**src/rtl/cordic_sched_pkg.sv**
```systemverilog
`default_nettype none
// ============================================================================
// Module      : cordic_pkg
// Description : Shared widths, CORDIC mode encoding and in-flight tag type
//               for the cordic_sched core-sharing scheduler.
// Revision    : 1.0 - initial release
// ============================================================================
package cordic_pkg;

  localparam int DATA_W = 16;

  localparam logic CORDIC_MODE_ROT = 1'b1;
  localparam logic CORDIC_MODE_VEC = 1'b0;

  // Tag id is sized for the largest supported requester count (8).
  localparam int ID_W = 3;

  typedef struct packed {
    logic            vld;
    logic [ID_W-1:0] id;
  } tag_t;

endpackage
`default_nettype wire

```
**src/rtl/cordic_sched_rr_arbiter.sv**
```systemverilog
`default_nettype none
// ============================================================================
// Module      : rr_arbiter
// Description : Combinational round-robin arbiter; searches from ptr+1
//               upward (mod N) and returns a one-hot grant plus its index.
// Revision    : 1.0 - initial release
// ============================================================================
module rr_arbiter
  import cordic_pkg::*;
#(
  parameter int N  = 4,
  parameter int IW = $clog2(N)
) (
  input  logic [N-1:0]  req,
  input  logic [IW-1:0] ptr,
  output logic [N-1:0]  grant,
  output logic [IW-1:0] idx
);

  logic          w_found;
  logic [IW-1:0] w_j;

  always_comb begin
    grant   = '0;
    idx     = '0;
    w_found = 1'b0;
    w_j     = '0;
    for (int k = 1; k <= N; k++) begin
      w_j = IW'((int'(ptr) + k) % N);
      if (!w_found && req[w_j]) begin
        w_found     = 1'b1;
        grant[w_j]  = 1'b1;
        idx         = w_j;
      end
    end
  end

endmodule
`default_nettype wire

```
**src/rtl/cordic_sched.sv**
```systemverilog
`default_nettype none
// ============================================================================
// Module      : cordic_sched
// Description : Shares one fixed-latency pipelined CORDIC core between N_REQ
//               requesters with round-robin issue, tag tracking and halt/drain.
//               Optional counters: define CORDIC_SCHED_STATS_EN.
// Revision    : 1.0 - initial release
// ============================================================================
module cordic_sched #(
  parameter int N_REQ   = 4,
  parameter int DATA_W  = cordic_pkg::DATA_W,
  parameter int LATENCY = 16,
  parameter int ID_W    = $clog2(N_REQ)
) (
  input  logic                    clk,
`ifdef CORDIC_SCHED_STATS_EN
  output logic [15:0]             issue_cnt,
  output logic [15:0]             stall_cnt,
`endif
  input  logic                    reset,
  input  logic [N_REQ-1:0]        req_valid,
  output logic [N_REQ-1:0]        req_ready,
  input  logic [N_REQ-1:0]        req_mode,
  input  logic [N_REQ*DATA_W-1:0] req_x,
  input  logic [N_REQ*DATA_W-1:0] req_y,
  input  logic [N_REQ*DATA_W-1:0] req_z,
  output logic [N_REQ-1:0]        rsp_valid,
  output logic [DATA_W-1:0]       rsp_res1,
  output logic [DATA_W-1:0]       rsp_res2,
  input  logic                    halt,
  output logic                    halted,
  output logic                    core_mode,
  output logic [DATA_W-1:0]       core_x,
  output logic [DATA_W-1:0]       core_y,
  output logic [DATA_W-1:0]       core_z,
  input  logic [DATA_W-1:0]       core_res1,
  input  logic [DATA_W-1:0]       core_res2
);
  import cordic_pkg::*;

  localparam int TAG_IW = $bits(tag_t) - 1;

  typedef enum logic [0:0] {
    ST_RUN   = 1'b0,
    ST_DRAIN = 1'b1
  } state_t;

  state_t           r_state, w_state_nxt;
  logic [ID_W-1:0]  r_rr_ptr, w_gidx;
  logic [N_REQ-1:0] w_grant, w_rsp_hot;
  logic             w_arb_en, w_issue, w_busy;
  tag_t             r_tag [LATENCY+1];
  tag_t             w_tag_in, w_last;

  rr_arbiter #(.N(N_REQ), .IW(ID_W)) u_arb (
    .req   (req_valid),
    .ptr   (r_rr_ptr),
    .grant (w_grant),
    .idx   (w_gidx)
  );

  always_comb begin
    w_state_nxt = r_state;
    w_arb_en    = 1'b0;
    case (r_state)
      ST_RUN: begin
        w_arb_en = !halt;
        if (halt) w_state_nxt = ST_DRAIN;
      end
      ST_DRAIN: if (!halt) w_state_nxt = ST_RUN;
      default:  w_state_nxt = ST_RUN;
    endcase
  end

  assign req_ready    = w_arb_en ? w_grant : '0;
  assign w_issue      = |req_ready;
  assign w_tag_in.vld = w_issue;
  assign w_tag_in.id  = TAG_IW'(w_gidx);
  assign w_last       = r_tag[LATENCY];
  assign halted       = (r_state == ST_DRAIN) && !w_busy;

  always_comb begin
    w_busy = 1'b0;
    for (int s = 0; s <= LATENCY; s++) w_busy = w_busy | r_tag[s].vld;
    for (int i = 0; i < N_REQ; i++) w_rsp_hot[i] = w_last.vld && (w_last.id == TAG_IW'(i));
  end

  always_ff @(posedge clk or posedge reset) begin
    if (reset) begin
      r_state  <= ST_RUN;
      r_rr_ptr <= ID_W'(N_REQ - 1);
      for (int s = 0; s <= LATENCY; s++) r_tag[s] <= '0;
    end else begin
      r_state  <= w_state_nxt;
      r_tag[0] <= w_tag_in;
      for (int s = 1; s <= LATENCY; s++) r_tag[s] <= r_tag[s-1];
      if (w_issue) r_rr_ptr <= w_gidx;
    end
  end

  // Operands hold between issues so the core inputs never toggle needlessly.
  always_ff @(posedge clk or posedge reset) begin
    if (reset) begin
      core_mode <= 1'b0;
      core_x    <= '0;
      core_y    <= '0;
      core_z    <= '0;
    end else if (w_issue) begin
      core_mode <= req_mode[w_gidx];
      core_x    <= req_x[int'(w_gidx)*DATA_W +: DATA_W];
      core_y    <= req_y[int'(w_gidx)*DATA_W +: DATA_W];
      core_z    <= req_z[int'(w_gidx)*DATA_W +: DATA_W];
    end
  end

  always_ff @(posedge clk or posedge reset) begin
    if (reset) begin
      rsp_valid <= '0;
      rsp_res1  <= '0;
      rsp_res2  <= '0;
    end else begin
      rsp_valid <= w_rsp_hot;
      if (w_last.vld) begin
        rsp_res1 <= core_res1;
        rsp_res2 <= core_res2;
      end
    end
  end

`ifdef CORDIC_SCHED_STATS_EN
  // issue_cnt wraps naturally; stall_cnt saturates.
  always_ff @(posedge clk or posedge reset) begin
    if (reset) begin
      issue_cnt <= '0;
      stall_cnt <= '0;
    end else begin
      if (w_issue) issue_cnt <= issue_cnt + 16'd1;
      if (|req_valid && !w_issue && stall_cnt != 16'hFFFF) stall_cnt <= stall_cnt + 16'd1;
    end
  end
`endif

endmodule
`default_nettype wire

```
**config.mk**
```make
export PLATFORM = ihp-sg13g2
export DESIGN_NAME = cordic_sched
export DESIGN_NICKNAME = d
export VERILOG_FILES = /design/src/rtl/cordic_sched_pkg.sv /design/src/rtl/cordic_sched_rr_arbiter.sv /design/src/rtl/cordic_sched.sv
export SDC_FILE = /design/constraint.sdc
export NUM_CORES = 1
export LEC_CHECK = 0
export BUFFER_PORTS_ARGS = -buffer_cell sg13g2_buf_2
export CAP_MARGIN = 0
export CORE_MARGIN = 24
export CORE_UTILIZATION = 48
export CTS_CLUSTER_DIAMETER = 80
export DETAILED_ROUTE_END_ITERATION = 8
export PLACE_DENSITY = 0.88
export SYNTH_ARGS = -nofsm -noshare
export SYNTH_HDL_FRONTEND = slang
export SYNTH_HIERARCHICAL = 1
export SYNTH_SLANG_ARGS = --single-unit
```
**constraint.sdc**
```tcl
create_clock -name clk -period 4.1 [get_ports clk]
set_input_delay 0.41 -clock clk [delete_from_list [all_inputs] [get_ports clk]]
set_output_delay 0.41 -clock clk [all_outputs]
set_load 0.02 [all_outputs]
```
==> reports/summary.txt, run 1 <==
class of the tightest hold or removal check -> in2reg
run status -> finished, violations left
vias in the first global route -> 5153
Tot GR Track Use -> 9.27%
maximum number of pins on one net before global-route repair -> 17
Setup Viol. Count Final -> 0
area of the die -> 40300 um2
Metal2 Routed Length -> 14.4 mm
violated checks -> max-fanout violations
total number of cells along the worst setup path -> 10
minimum hold slack -> 0.152 ns
number of hold buffers added after cts -> 0
count of distinct cell types in the synthesized netlist -> 25
final count of pins violating max slew -> 0
hold path startpoint -> halt
share of final-layout standard cells stronger than drive strength 1 -> 49.2%
growth of design area from synthesis to finish -> 39.4%
post-route fraction of the period consumed by the critical path -> 51.6%
Top cell by count, worst path -> sg13g2_buf_1
RSZ-0062 raised after global routing -> false
overall power consumption -> 6140 uW
startpoint of the most critical register-to-register path -> r_rr_ptr[1]
Routed Wire Length -> 28.8 mm
clock buffers created by TritonCTS -> 49
PwrDens -> 393 nW/um2
number of nets with antenna violations after routing -> 0
pins over their fanout limit -> 1
Congestion Overflow GR -> 0
Top FF cell, synth -> sg13g2_dfrbpq_1
total of max-cap violations -> 0
highest cell delay on the worst timing path -> 0.32 ns
mean instance size in the synthesized netlist -> 31.5 um2
n_diodes -> 0
CTS-repair resized insts -> 0
core area -> 22500 um2
sum of net half-perimeters after detailed placement -> 23.9 mm
top cells by area in the synthesized netlist -> sg13g2_dfrbpq_1 61%, sg13g2_mux4_1 17%, sg13g2_mux2_1 13%
Metal4 Usage GRT -> 0.432%
list of cells traversed by the critical path -> inv_1 -> buf_1 -> inv_1 -> a22oi_1 -> o21ai_1 -> buf_1 -> buf_1 -> buf_1 -> mux4_1 -> mux2_1
fin crit period -> 2.12 ns
cell type of the slowest stage on the worst timing path -> sg13g2_buf_1
Worst-Skew Late Latency -> 0.36 ns
RePlAce Congestion -> 0.632
number of detailed-route iterations in the first pass -> 4
worst path arrival time -> 2.36 ns
number of port buffers -> 324
Worst Path Class, Setup -> reg2reg
layer with the highest usage after global routing -> Metal2
vias per cell -> 5.94
Syn Std Cell Area -> 11200 um2
root buffer cell -> sg13g2_buf_8
count of final hold-check violations -> 0
Fmax -> 0.472 GHz
io pins -> 325
Metal4 routed wirelength -> 708 um
kind of end point of the critical path -> flop
hold path endpoint -> r_state
count of yosys warnings during synthesis -> 4
post-synthesis net count -> 590
std cell rows -> 39
initial standard-cell utilization of the core -> 49.8%
CTS tree -> built
post-layout net count -> 994
Routed Metal3 length -> 13.7 mm
headroom to the max-slew limit -> 80.0%
CTS clock-pin slew for the worst setup and hold paths -> 0.02 ns
post-CTS repair timing setup buffer count -> 0
slack of the worst reg-to-reg path -> 1.98 ns
most area-hungry cell type in the Yosys netlist -> sg13g2_dfrbpq_1
Metal2 track utilization from global routing -> 21.7%
clock buffer depth -> 3
global-route track usage on Metal3 -> 15.6%
post-synthesis cell count -> 355
routed len/inst -> 37.5 um
area share of the largest cell type after synthesis -> 60.8%
Seq/Total Area, Yosys -> 60.8%
worst supply voltage drop on vdd -> 16.4 mV
Chip Width -> 201 um
clock sink count -> 139
#FFs+latches synth -> 139
setup clock skew after layout -> 0.00945 ns
count of unresolved DRC violations after routing -> 0
cells on worst reg2reg path -> 10
transition time at the pin with the least slew margin -> 0.502 ns
launching element type of the critical path -> flop
detailed router's first-iteration violation count -> 245
hold depth -> 1
category of cells accounting for the largest share of critical-path delay -> buffers and inverters
global-route wire length before repair -> 41.0 mm
required time of the critical path -> 4.34 ns
Tap Cells -> 0
detailed-route via count -> 4564
R2R Path End -> core_y[1]
Chip Height -> 201 um
P_leak -> 0.591 uW
number of antenna violations at the first check in global routing -> 0
Fin Setup TNS -> 0 ns
H-Tree Depth -> 5
largest driver fanout on the critical path -> 7
total buffers and inverters traversed by the critical path -> 6
[state kept, by name, indices dropped and copies added (netlist names)]
register   count
core_mode      1
core_x        16
core_y        16
core_z        16
r_rr_ptr       2
r_state        1
r_tag         51
rsp_res1      16
rsp_res2      16
rsp_valid      4
[cell usage in the layout (no fill, tap or decap), types with 2 or more instances in the layout]
cell type and n:
sg13g2_mux4_1 49, sg13g2_o21ai_1 8, sg13g2_buf_16 16, sg13g2_nor3_1 3
sg13g2_nand2_1 2, sg13g2_inv_1 24, sg13g2_and3_1 2, sg13g2_nor4_1 4
sg13g2_mux2_1 82, sg13g2_dfrbpq_1 139, sg13g2_a21oi_1 5, sg13g2_buf_1 52
sg13g2_nor2b_1 4, sg13g2_and2_1 5, sg13g2_buf_8 33, sg13g2_mux2_2 2
sg13g2_nor2_1 6, sg13g2_nand2b_1 2, sg13g2_buf_2 324
[how the worst max path moves through the flow]
stage / start / to / slack [ns]
after floorplan: reset / core_mode / 1.11
after detailed placement: req_valid[3] / core_z[0] / 1.82
after CTS: r_rr_ptr[1] / core_x[9] / 1.98
after global routing: r_rr_ptr[1] / core_x[9] / 1.81
final: r_rr_ptr[1] / core_y[1] / 1.98
after global placement: req_valid[3] / core_x[8] / 1.86
[logic make-up after synthesis]
group / after synthesis / share of synthesized area (%)
AOI/OAI and AO/OA: 15 / 1.28
buffers and inverters: 36 / 4.83
DFF: 139 / 60.8
muxes: 133 / 30.3
and+or+nand+nor: 32 / 2.77
[cell type report]
class	instances	area (um2)
Fill cell	893	6890
Clock buffer	49	1500
Timing Repair Buffer	376	3320
Inverter	13	70.8
Sequential cell	139	6810
Clock inverter	11	59.9
Multi-Input combinational cell	180	3850
[metrics by stage]
stage | setup WS [ns] | cells | area, um2 | util, %
6_report | 1.98 | 768 | 15600 | 69.4
5_1_grt | 1.81 | 768 | 15600 | 69.4
4_1_cts | 1.98 | 768 | 15600 | 69.4
3_5_place_dp | 1.82 | 708 | 14000 | 62.4
3_3_place_gp | 1.86 | 708 | 14000 | 62.4
2_1_floorplan | 1.11 | 355 | 11200 | -
[layer usage]
metal / vias to the layer above / part of all wire [%]
Metal1: 2320 / -
Metal2: 2156 / 50
Metal3: 88 / 47
Metal4: 0 / 2.5
Metal5: - / 0
[synthesized netlist by cell type, types with 2 or more instances]
cell type and number:
sg13g2_a21oi_1 5, sg13g2_and2_1 5, sg13g2_and3_1 2, sg13g2_buf_16 5, sg13g2_buf_2 10, sg13g2_buf_4 4, sg13g2_buf_8 4, sg13g2_dfrbpq_1 139
sg13g2_inv_1 13, sg13g2_mux2_1 82, sg13g2_mux2_2 2, sg13g2_mux4_1 49, sg13g2_nand2_1 2, sg13g2_nand2b_1 2, sg13g2_nor2_1 6, sg13g2_nor2b_1 4
sg13g2_nor3_1 3, sg13g2_nor4_1 4, sg13g2_o21ai_1 8
[report_power, final]
part | switching (uW) | internal, uW
clock network | 480 | 1160
logic | 768 | 929
registers | 170 | 2630
total | 1420 | 4720
[worst register-to-register path: stages, from the launching register on]
cell             delay, ns
sg13g2_dfrbpq_1       0.18
sg13g2_inv_1          0.10
sg13g2_buf_1          0.14
sg13g2_inv_1          0.08
sg13g2_a22oi_1        0.08
sg13g2_o21ai_1        0.10
sg13g2_buf_1          0.26
sg13g2_buf_1          0.32
sg13g2_buf_1          0.32
sg13g2_mux4_1         0.30
sg13g2_mux2_1         0.12
Power figures use the tool's default switching activity.
==> run 2, diff against run 1 <==
CORE_UTILIZATION = 43   (was 48)
PLACE_DENSITY = 0.84   (was 0.88)
clock period = 1.7 ns   (was 4.1 ns; I/O delays follow)
==> run 2 against run 1 <==
Compared with the run above:
- the run still ends with max-fanout violations unresolved
- sequential cell count is the same
- utilization down 5.4 points
- die area is 8.8% higher
- cell area increased by 4.9%
- clock skew fell by 0.00090 ns
- register-to-register slack got worse by 1.8 ns
- via count up 4.3%
- first-iteration DRC count fell by 13%
==> reports/summary.txt, run 2 (synthesized netlist as in run 1, its figures left out) <==
Tap Cells -> 0
FF/Latch Area -> 6810 um2
number of antenna violations at the first check in global routing -> 0
max FFs per register -> 51
fill cell instance count of the final layout -> 1108
slack of the worst reg-to-reg path -> 0.14 ns
Largest Register -> r_tag
RSZ-0062 raised after global routing -> false
std cell rows -> 42
initial standard-cell utilization of the core -> 43.7%
Top cell by count, worst path -> sg13g2_inv_1
headroom to the max-slew limit -> 90.8%
Metal4 routed wirelength -> 530 um
sum of net half-perimeters after detailed placement -> 23.4 mm
detailed-route via count -> 4761
vias in the first global route -> 5334
leading cell types in the layout, fill and taps excluded -> 335 x sg13g2_buf_2, 139 x sg13g2_dfrbpq_1, 82 x sg13g2_mux2_1
required time of the critical path -> 1.95 ns
post-route fraction of the period consumed by the critical path -> 92.0%
P_leak -> 0.750 uW
number of port buffers -> 324
area of the multi-input gates -> 3850 um2
worst supply voltage drop on vdd -> 7.15 mV
non-filler instance count after layout -> 808
fin crit period -> 1.56 ns
vias per cell -> 5.89
number of nets with antenna violations after routing -> 0
total of max-cap violations -> 0
setup clock skew after layout -> 0.00856 ns
global-route wire length before repair -> 43.5 mm
Routed Metal3 length -> 13.1 mm
Worst Setup EP -> core_z[12]
number of placed instances with taps included -> 712
growth of design area from synthesis to finish -> 46.2%
launching element type of the critical path -> flop
kind of end point of the critical path -> flop
root buffer cell -> sg13g2_buf_8
list of cells traversed by the critical path -> inv_1 -> buf_1 -> inv_1 -> a22oi_1 -> o21ai_1 -> buf_4 -> buf_2 -> mux4_1 -> mux2_2
Fmax -> 0.639 GHz
share of final-layout standard cells stronger than drive strength 1 -> 49.8%
Worst-Skew Late Latency -> 0.37 ns
core area -> 25600 um2
cells on worst reg2reg path -> 9
R2R Path End -> core_z[12]
post-layout net count -> 1034
clock buffer depth -> 3
io pins -> 325
clock buffers created by TritonCTS -> 49
pins over their fanout limit -> 1
transition time at the pin with the least slew margin -> 0.231 ns
Metal2 Routed Length -> 16.4 mm
count of unresolved DRC violations after routing -> 0
H-Tree Depth -> 5
commonest non-fill, non-tap cell in the layout -> sg13g2_buf_2
number of detailed-route iterations in the first pass -> 4
RePlAce Congestion -> 0.616
Worst Path Class, Setup -> reg2reg
launching instance or port of the critical path -> r_rr_ptr[1]
cell type of the slowest stage on the worst timing path -> sg13g2_mux4_1
PwrDens -> 914 nW/um2
detailed router's first-iteration violation count -> 214
Fin Setup TNS -> 0 ns
Routed Wire Length -> 30.0 mm
total buffers and inverters traversed by the critical path -> 5
category of cells accounting for the largest share of critical-path delay -> buffers and inverters
routed len/inst -> 37.1 um
n_diodes -> 0
clock sink count -> 139
final count of pins violating max slew -> 0
Tot GR Track Use -> 8.92%
highest cell delay on the worst timing path -> 0.29 ns
worst path arrival time -> 1.82 ns
CTS clock-pin slew for the worst setup and hold paths -> 0.03 ns
total number of cells along the worst setup path -> 9
CTS tree -> built
count of final hold-check violations -> 0
Chip Height -> 209 um
maximum number of pins on one net before global-route repair -> 17
Congestion Overflow GR -> 0
violated checks -> max-fanout violations
run status -> finished, violations left
area of the die -> 43800 um2
class of the tightest hold or removal check -> in2async
largest driver fanout on the critical path -> 8
Setup Viol. Count Final -> 0
Chip Width -> 209 um
startpoint of the most critical register-to-register path -> r_rr_ptr[1]
-- run 2: cell types whose count changed in the layout (fill, tap and decap cells not counted), sizes merged --
cell	previous run	this run
buf	425	432
dlygate4sd3	0	33
-- run 2: worst min path at each step --
stage / from / to / slack, ns
6_report: reset / r_tag[4] / 0.05
5_1_grt: reset / r_tag[5] / 0.05
4_1_cts: core_res1[0] / rsp_res1[0] / 0.003
3_5_place_dp: r_tag[60] / r_tag[56] / 0.18
3_3_place_gp: r_tag[56] / r_tag[52] / 0.18
2_1_floorplan: r_tag[4] / r_tag[0] / 0.18
-- run 2: report_power, final --
group          internal [uW]  switching (uW)
Sequential              6340             415
Clock                   2800            1170
Combinational           2380            1860
-- run 2: what timing repair did --
action / 4_1_cts / 5_1_grt
resized for setup: 0 / 2
setup endpoints to repair: 0 / 19
setup buffers: 0 / 3
hold buffers: 30 / 3
hold endpoints to repair: 30 / 3
-- run 2: cell type report --
class,count,share of cell area [%]
Multi-Input combinational cell,180,23.5
Sequential cell,139,41.6
Clock buffer,49,9.19
Timing Repair Buffer,416,24.9
Clock inverter,11,0.366
Inverter,13,0.443
-- run 2: metrics by stage --
stage	total power [uW]	setup WS (ns)	cell area, um2	utilization, %	hold slack [ns]
finish	15000	0.136	16400	63.9	0.0516
global route	15600	0.0180	16400	63.9	0.0526
detailed placement	10900	0.0802	14200	55.5	0.184
CTS	15000	0.0911	16300	63.6	0.00293
global placement	10800	0.173	14200	55.5	0.185
floorplan	9530	0.110	11200	-	0.184
-- run 2: layer usage --
layer   up-vias  part of all wire [%]  GRT usage (%)
Metal5        -                     0              0
Metal4        0                   1.8          0.197
Metal3       76                    44           13.9
Metal2     2281                    55           22.5
Metal1     2404                     -              -
==> run 3, diff against run 2 <==
PLACE_DENSITY = unset   (was 0.84)
PLACE_DENSITY_LB_ADDON = 0.12   (was unset)
SETUP_SLACK_MARGIN = 0.5   (was unset)
==> run 3 against run 2 <==
Compared with the run above:
- the run still ends with max-fanout violations unresolved
- clock-buffer cell count is the same
- combinational power increased by 14%
- non-clock buffer count up 16
- sequential power barely moved
- global-route usage decreased by 0.17 points
- critical endpoint is now core_x[5]
==> reports/summary.txt, run 3 (synthesized netlist as in run 1, its figures left out) <==
run status -> finished, violations left
violated checks -> max-fanout violations
kind of end point of the critical path -> flop
std cell rows -> 42
Largest Register -> r_tag
core area -> 25600 um2
Fin Setup TNS -> 0 ns
overall power consumption -> 15500 uW
growth of design area from synthesis to finish -> 54.1%
count of unresolved DRC violations after routing -> 0
Cell Int Power -> 12000 uW
startpoint of the most critical register-to-register path -> r_rr_ptr[1]
maximum number of pins on one net before global-route repair -> 17
sequential share of power -> 43.4%
launching instance or port of the critical path -> r_rr_ptr[1]
transition time at the pin with the least slew margin -> 0.229 ns
launching element type of the critical path -> flop
root buffer cell -> sg13g2_buf_8
count of final hold-check violations -> 0
Worst-Skew Late Latency -> 0.37 ns
non-filler instance count after layout -> 824
number of detailed-route iterations in the first pass -> 4
post-layout net count -> 1050
Chip Width -> 209 um
number of port buffers -> 324
P_leak -> 0.712 uW
Congestion Overflow GR -> 0
post-route fraction of the period consumed by the critical path -> 77.2%
Setup Viol. Count Final -> 0
required time of the critical path -> 1.95 ns
max FFs per register -> 51
initial standard-cell utilization of the core -> 43.7%
setup clock skew after layout -> 0.00894 ns
pins over their fanout limit -> 1
total of max-cap violations -> 0
headroom to the max-slew limit -> 90.9%
Tap Cells -> 0
sum of net half-perimeters after detailed placement -> 23.4 mm
switching power total -> 3500 uW
leading cell types in the layout, fill and taps excluded -> 328 x sg13g2_buf_2, 136 x sg13g2_dfrbpq_1, 82 x sg13g2_mux2_1
Chip Height -> 209 um
worst supply voltage drop on vdd -> 7.79 mV
final count of pins violating max slew -> 0
fin crit period -> 1.31 ns
CTS clock-pin slew for the worst setup and hold paths -> 0.03 ns
Tot GR Track Use -> 8.76%
area of the die -> 43800 um2
detailed router's first-iteration violation count -> 260
vias in the first global route -> 5258
largest driver fanout on the critical path -> 8
detailed-route via count -> 4714
commonest non-fill, non-tap cell in the layout -> sg13g2_buf_2
clock buffer depth -> 3
PwrDens -> 901 nW/um2
CTS tree -> built
class of the tightest hold or removal check -> in2async
RePlAce Congestion -> 0.633
global-route wire length before repair -> 42.4 mm
H-Tree Depth -> 5
clock network power share -> 25.5%
worst path arrival time -> 1.56 ns
area of the multi-input gates -> 3920 um2
number of antenna violations at the first check in global routing -> 0
vias per cell -> 5.72
fill cell instance count of the final layout -> 1093
FF/Latch Area -> 6810 um2
switching portion of total power -> 22.5%
RSZ-0062 raised after global routing -> true
io pins -> 325
Routed Wire Length -> 29.6 mm
Fmax -> 0.762 GHz
number of nets with antenna violations after routing -> 0
relative contribution of combinational cells to total power -> 31.1%
share of final-layout standard cells stronger than drive strength 1 -> 53.0%
Worst Path Class, Setup -> reg2reg
routed len/inst -> 35.9 um
number of placed instances with taps included -> 715
clock sink count -> 139
clock buffers created by TritonCTS -> 49
n_diodes -> 0
-- run 3: cell types whose count changed in the layout (fill, tap and decap cells not counted), moves of 5 or more --
cell,before,now
sg13g2_buf_8,40,58
sg13g2_buf_16,16,27
sg13g2_buf_2,335,328
sg13g2_a21oi_1,5,0
sg13g2_a21oi_2,0,5
-- run 3: power by group through the flow --
stage	combinational (uW)	sequential [uW]	clock (uW)
2_1_floorplan	2340	7210	0
3_3_place_gp	4110	6740	0
3_5_place_dp	4160	6750	0
4_1_cts	4770	6750	4010
5_1_grt	5110	6850	4170
6_report	4830	6740	3970
-- run 3: final timing paths --
path	slack, ns	endpoint	depth (start not counted)
min in group clk	0.15	core_y[1]	3
min	0.04	rsp_res2[9]	2
max in group asynchronous	1.10	core_z[8]	5
min reg2reg	0.19	r_tag[29]	0
max	0.39	core_x[5]	9
max reg2reg	0.39	core_x[5]	9
-- run 3: timing repair --
action,in CTS,in global routing
setup buffers,16,0
gates resized for setup,85,14
cloned,0,0
hold buffers,33,0
endpoints found under the setup margin,56,56
pin swaps,14,4
endpoints found under the hold margin,33,0
-- run 3: final cells by class --
type	instances	share of cell area [%]
clock inverters	11	0.347
flip-flops and latches	139	39.5
clock buffers	49	8.72
inverters	13	0.505
multi-input cells	180	22.7
repair buffers	432	28.2
-- run 3: worst max-delay path, cell delays in order, from the launching register on --
cell and delay (ns):
sg13g2_dfrbpq_2 0.19, sg13g2_inv_4 0.05, sg13g2_nand2b_1 0.09, sg13g2_a21oi_2 0.06, sg13g2_o21ai_1 0.15, sg13g2_buf_8 0.14, sg13g2_buf_16 0.09, sg13g2_buf_16 0.08
sg13g2_mux4_1 0.22, sg13g2_mux2_1 0.12
-- run 3: stage by stage --
stage	instance area, um2	setup WS (ns)	util (%)	hold WS [ns]
after global placement	14200	0.255	55.4	0.185
after detailed placement	14200	0.190	55.4	0.184
after CTS	17100	0.394	66.8	0.0176
after floorplan	11200	0.406	-	0.184
final	17300	0.387	67.4	0.0407
after global routing	17300	0.315	67.4	0.0148
-- run 3: metal layers --
metal / routed length [um] / GRT usage, % / part of all wire [%] / vias to the layer above
Metal5: 0 / 0 / 0 / -
Metal4: 422 / 0.109 / 1.4 / 0
Metal3: 12700 / 13.6 / 43 / 55
Metal2: 16500 / 22.2 / 56 / 2225
Metal1: - / - / - / 2434
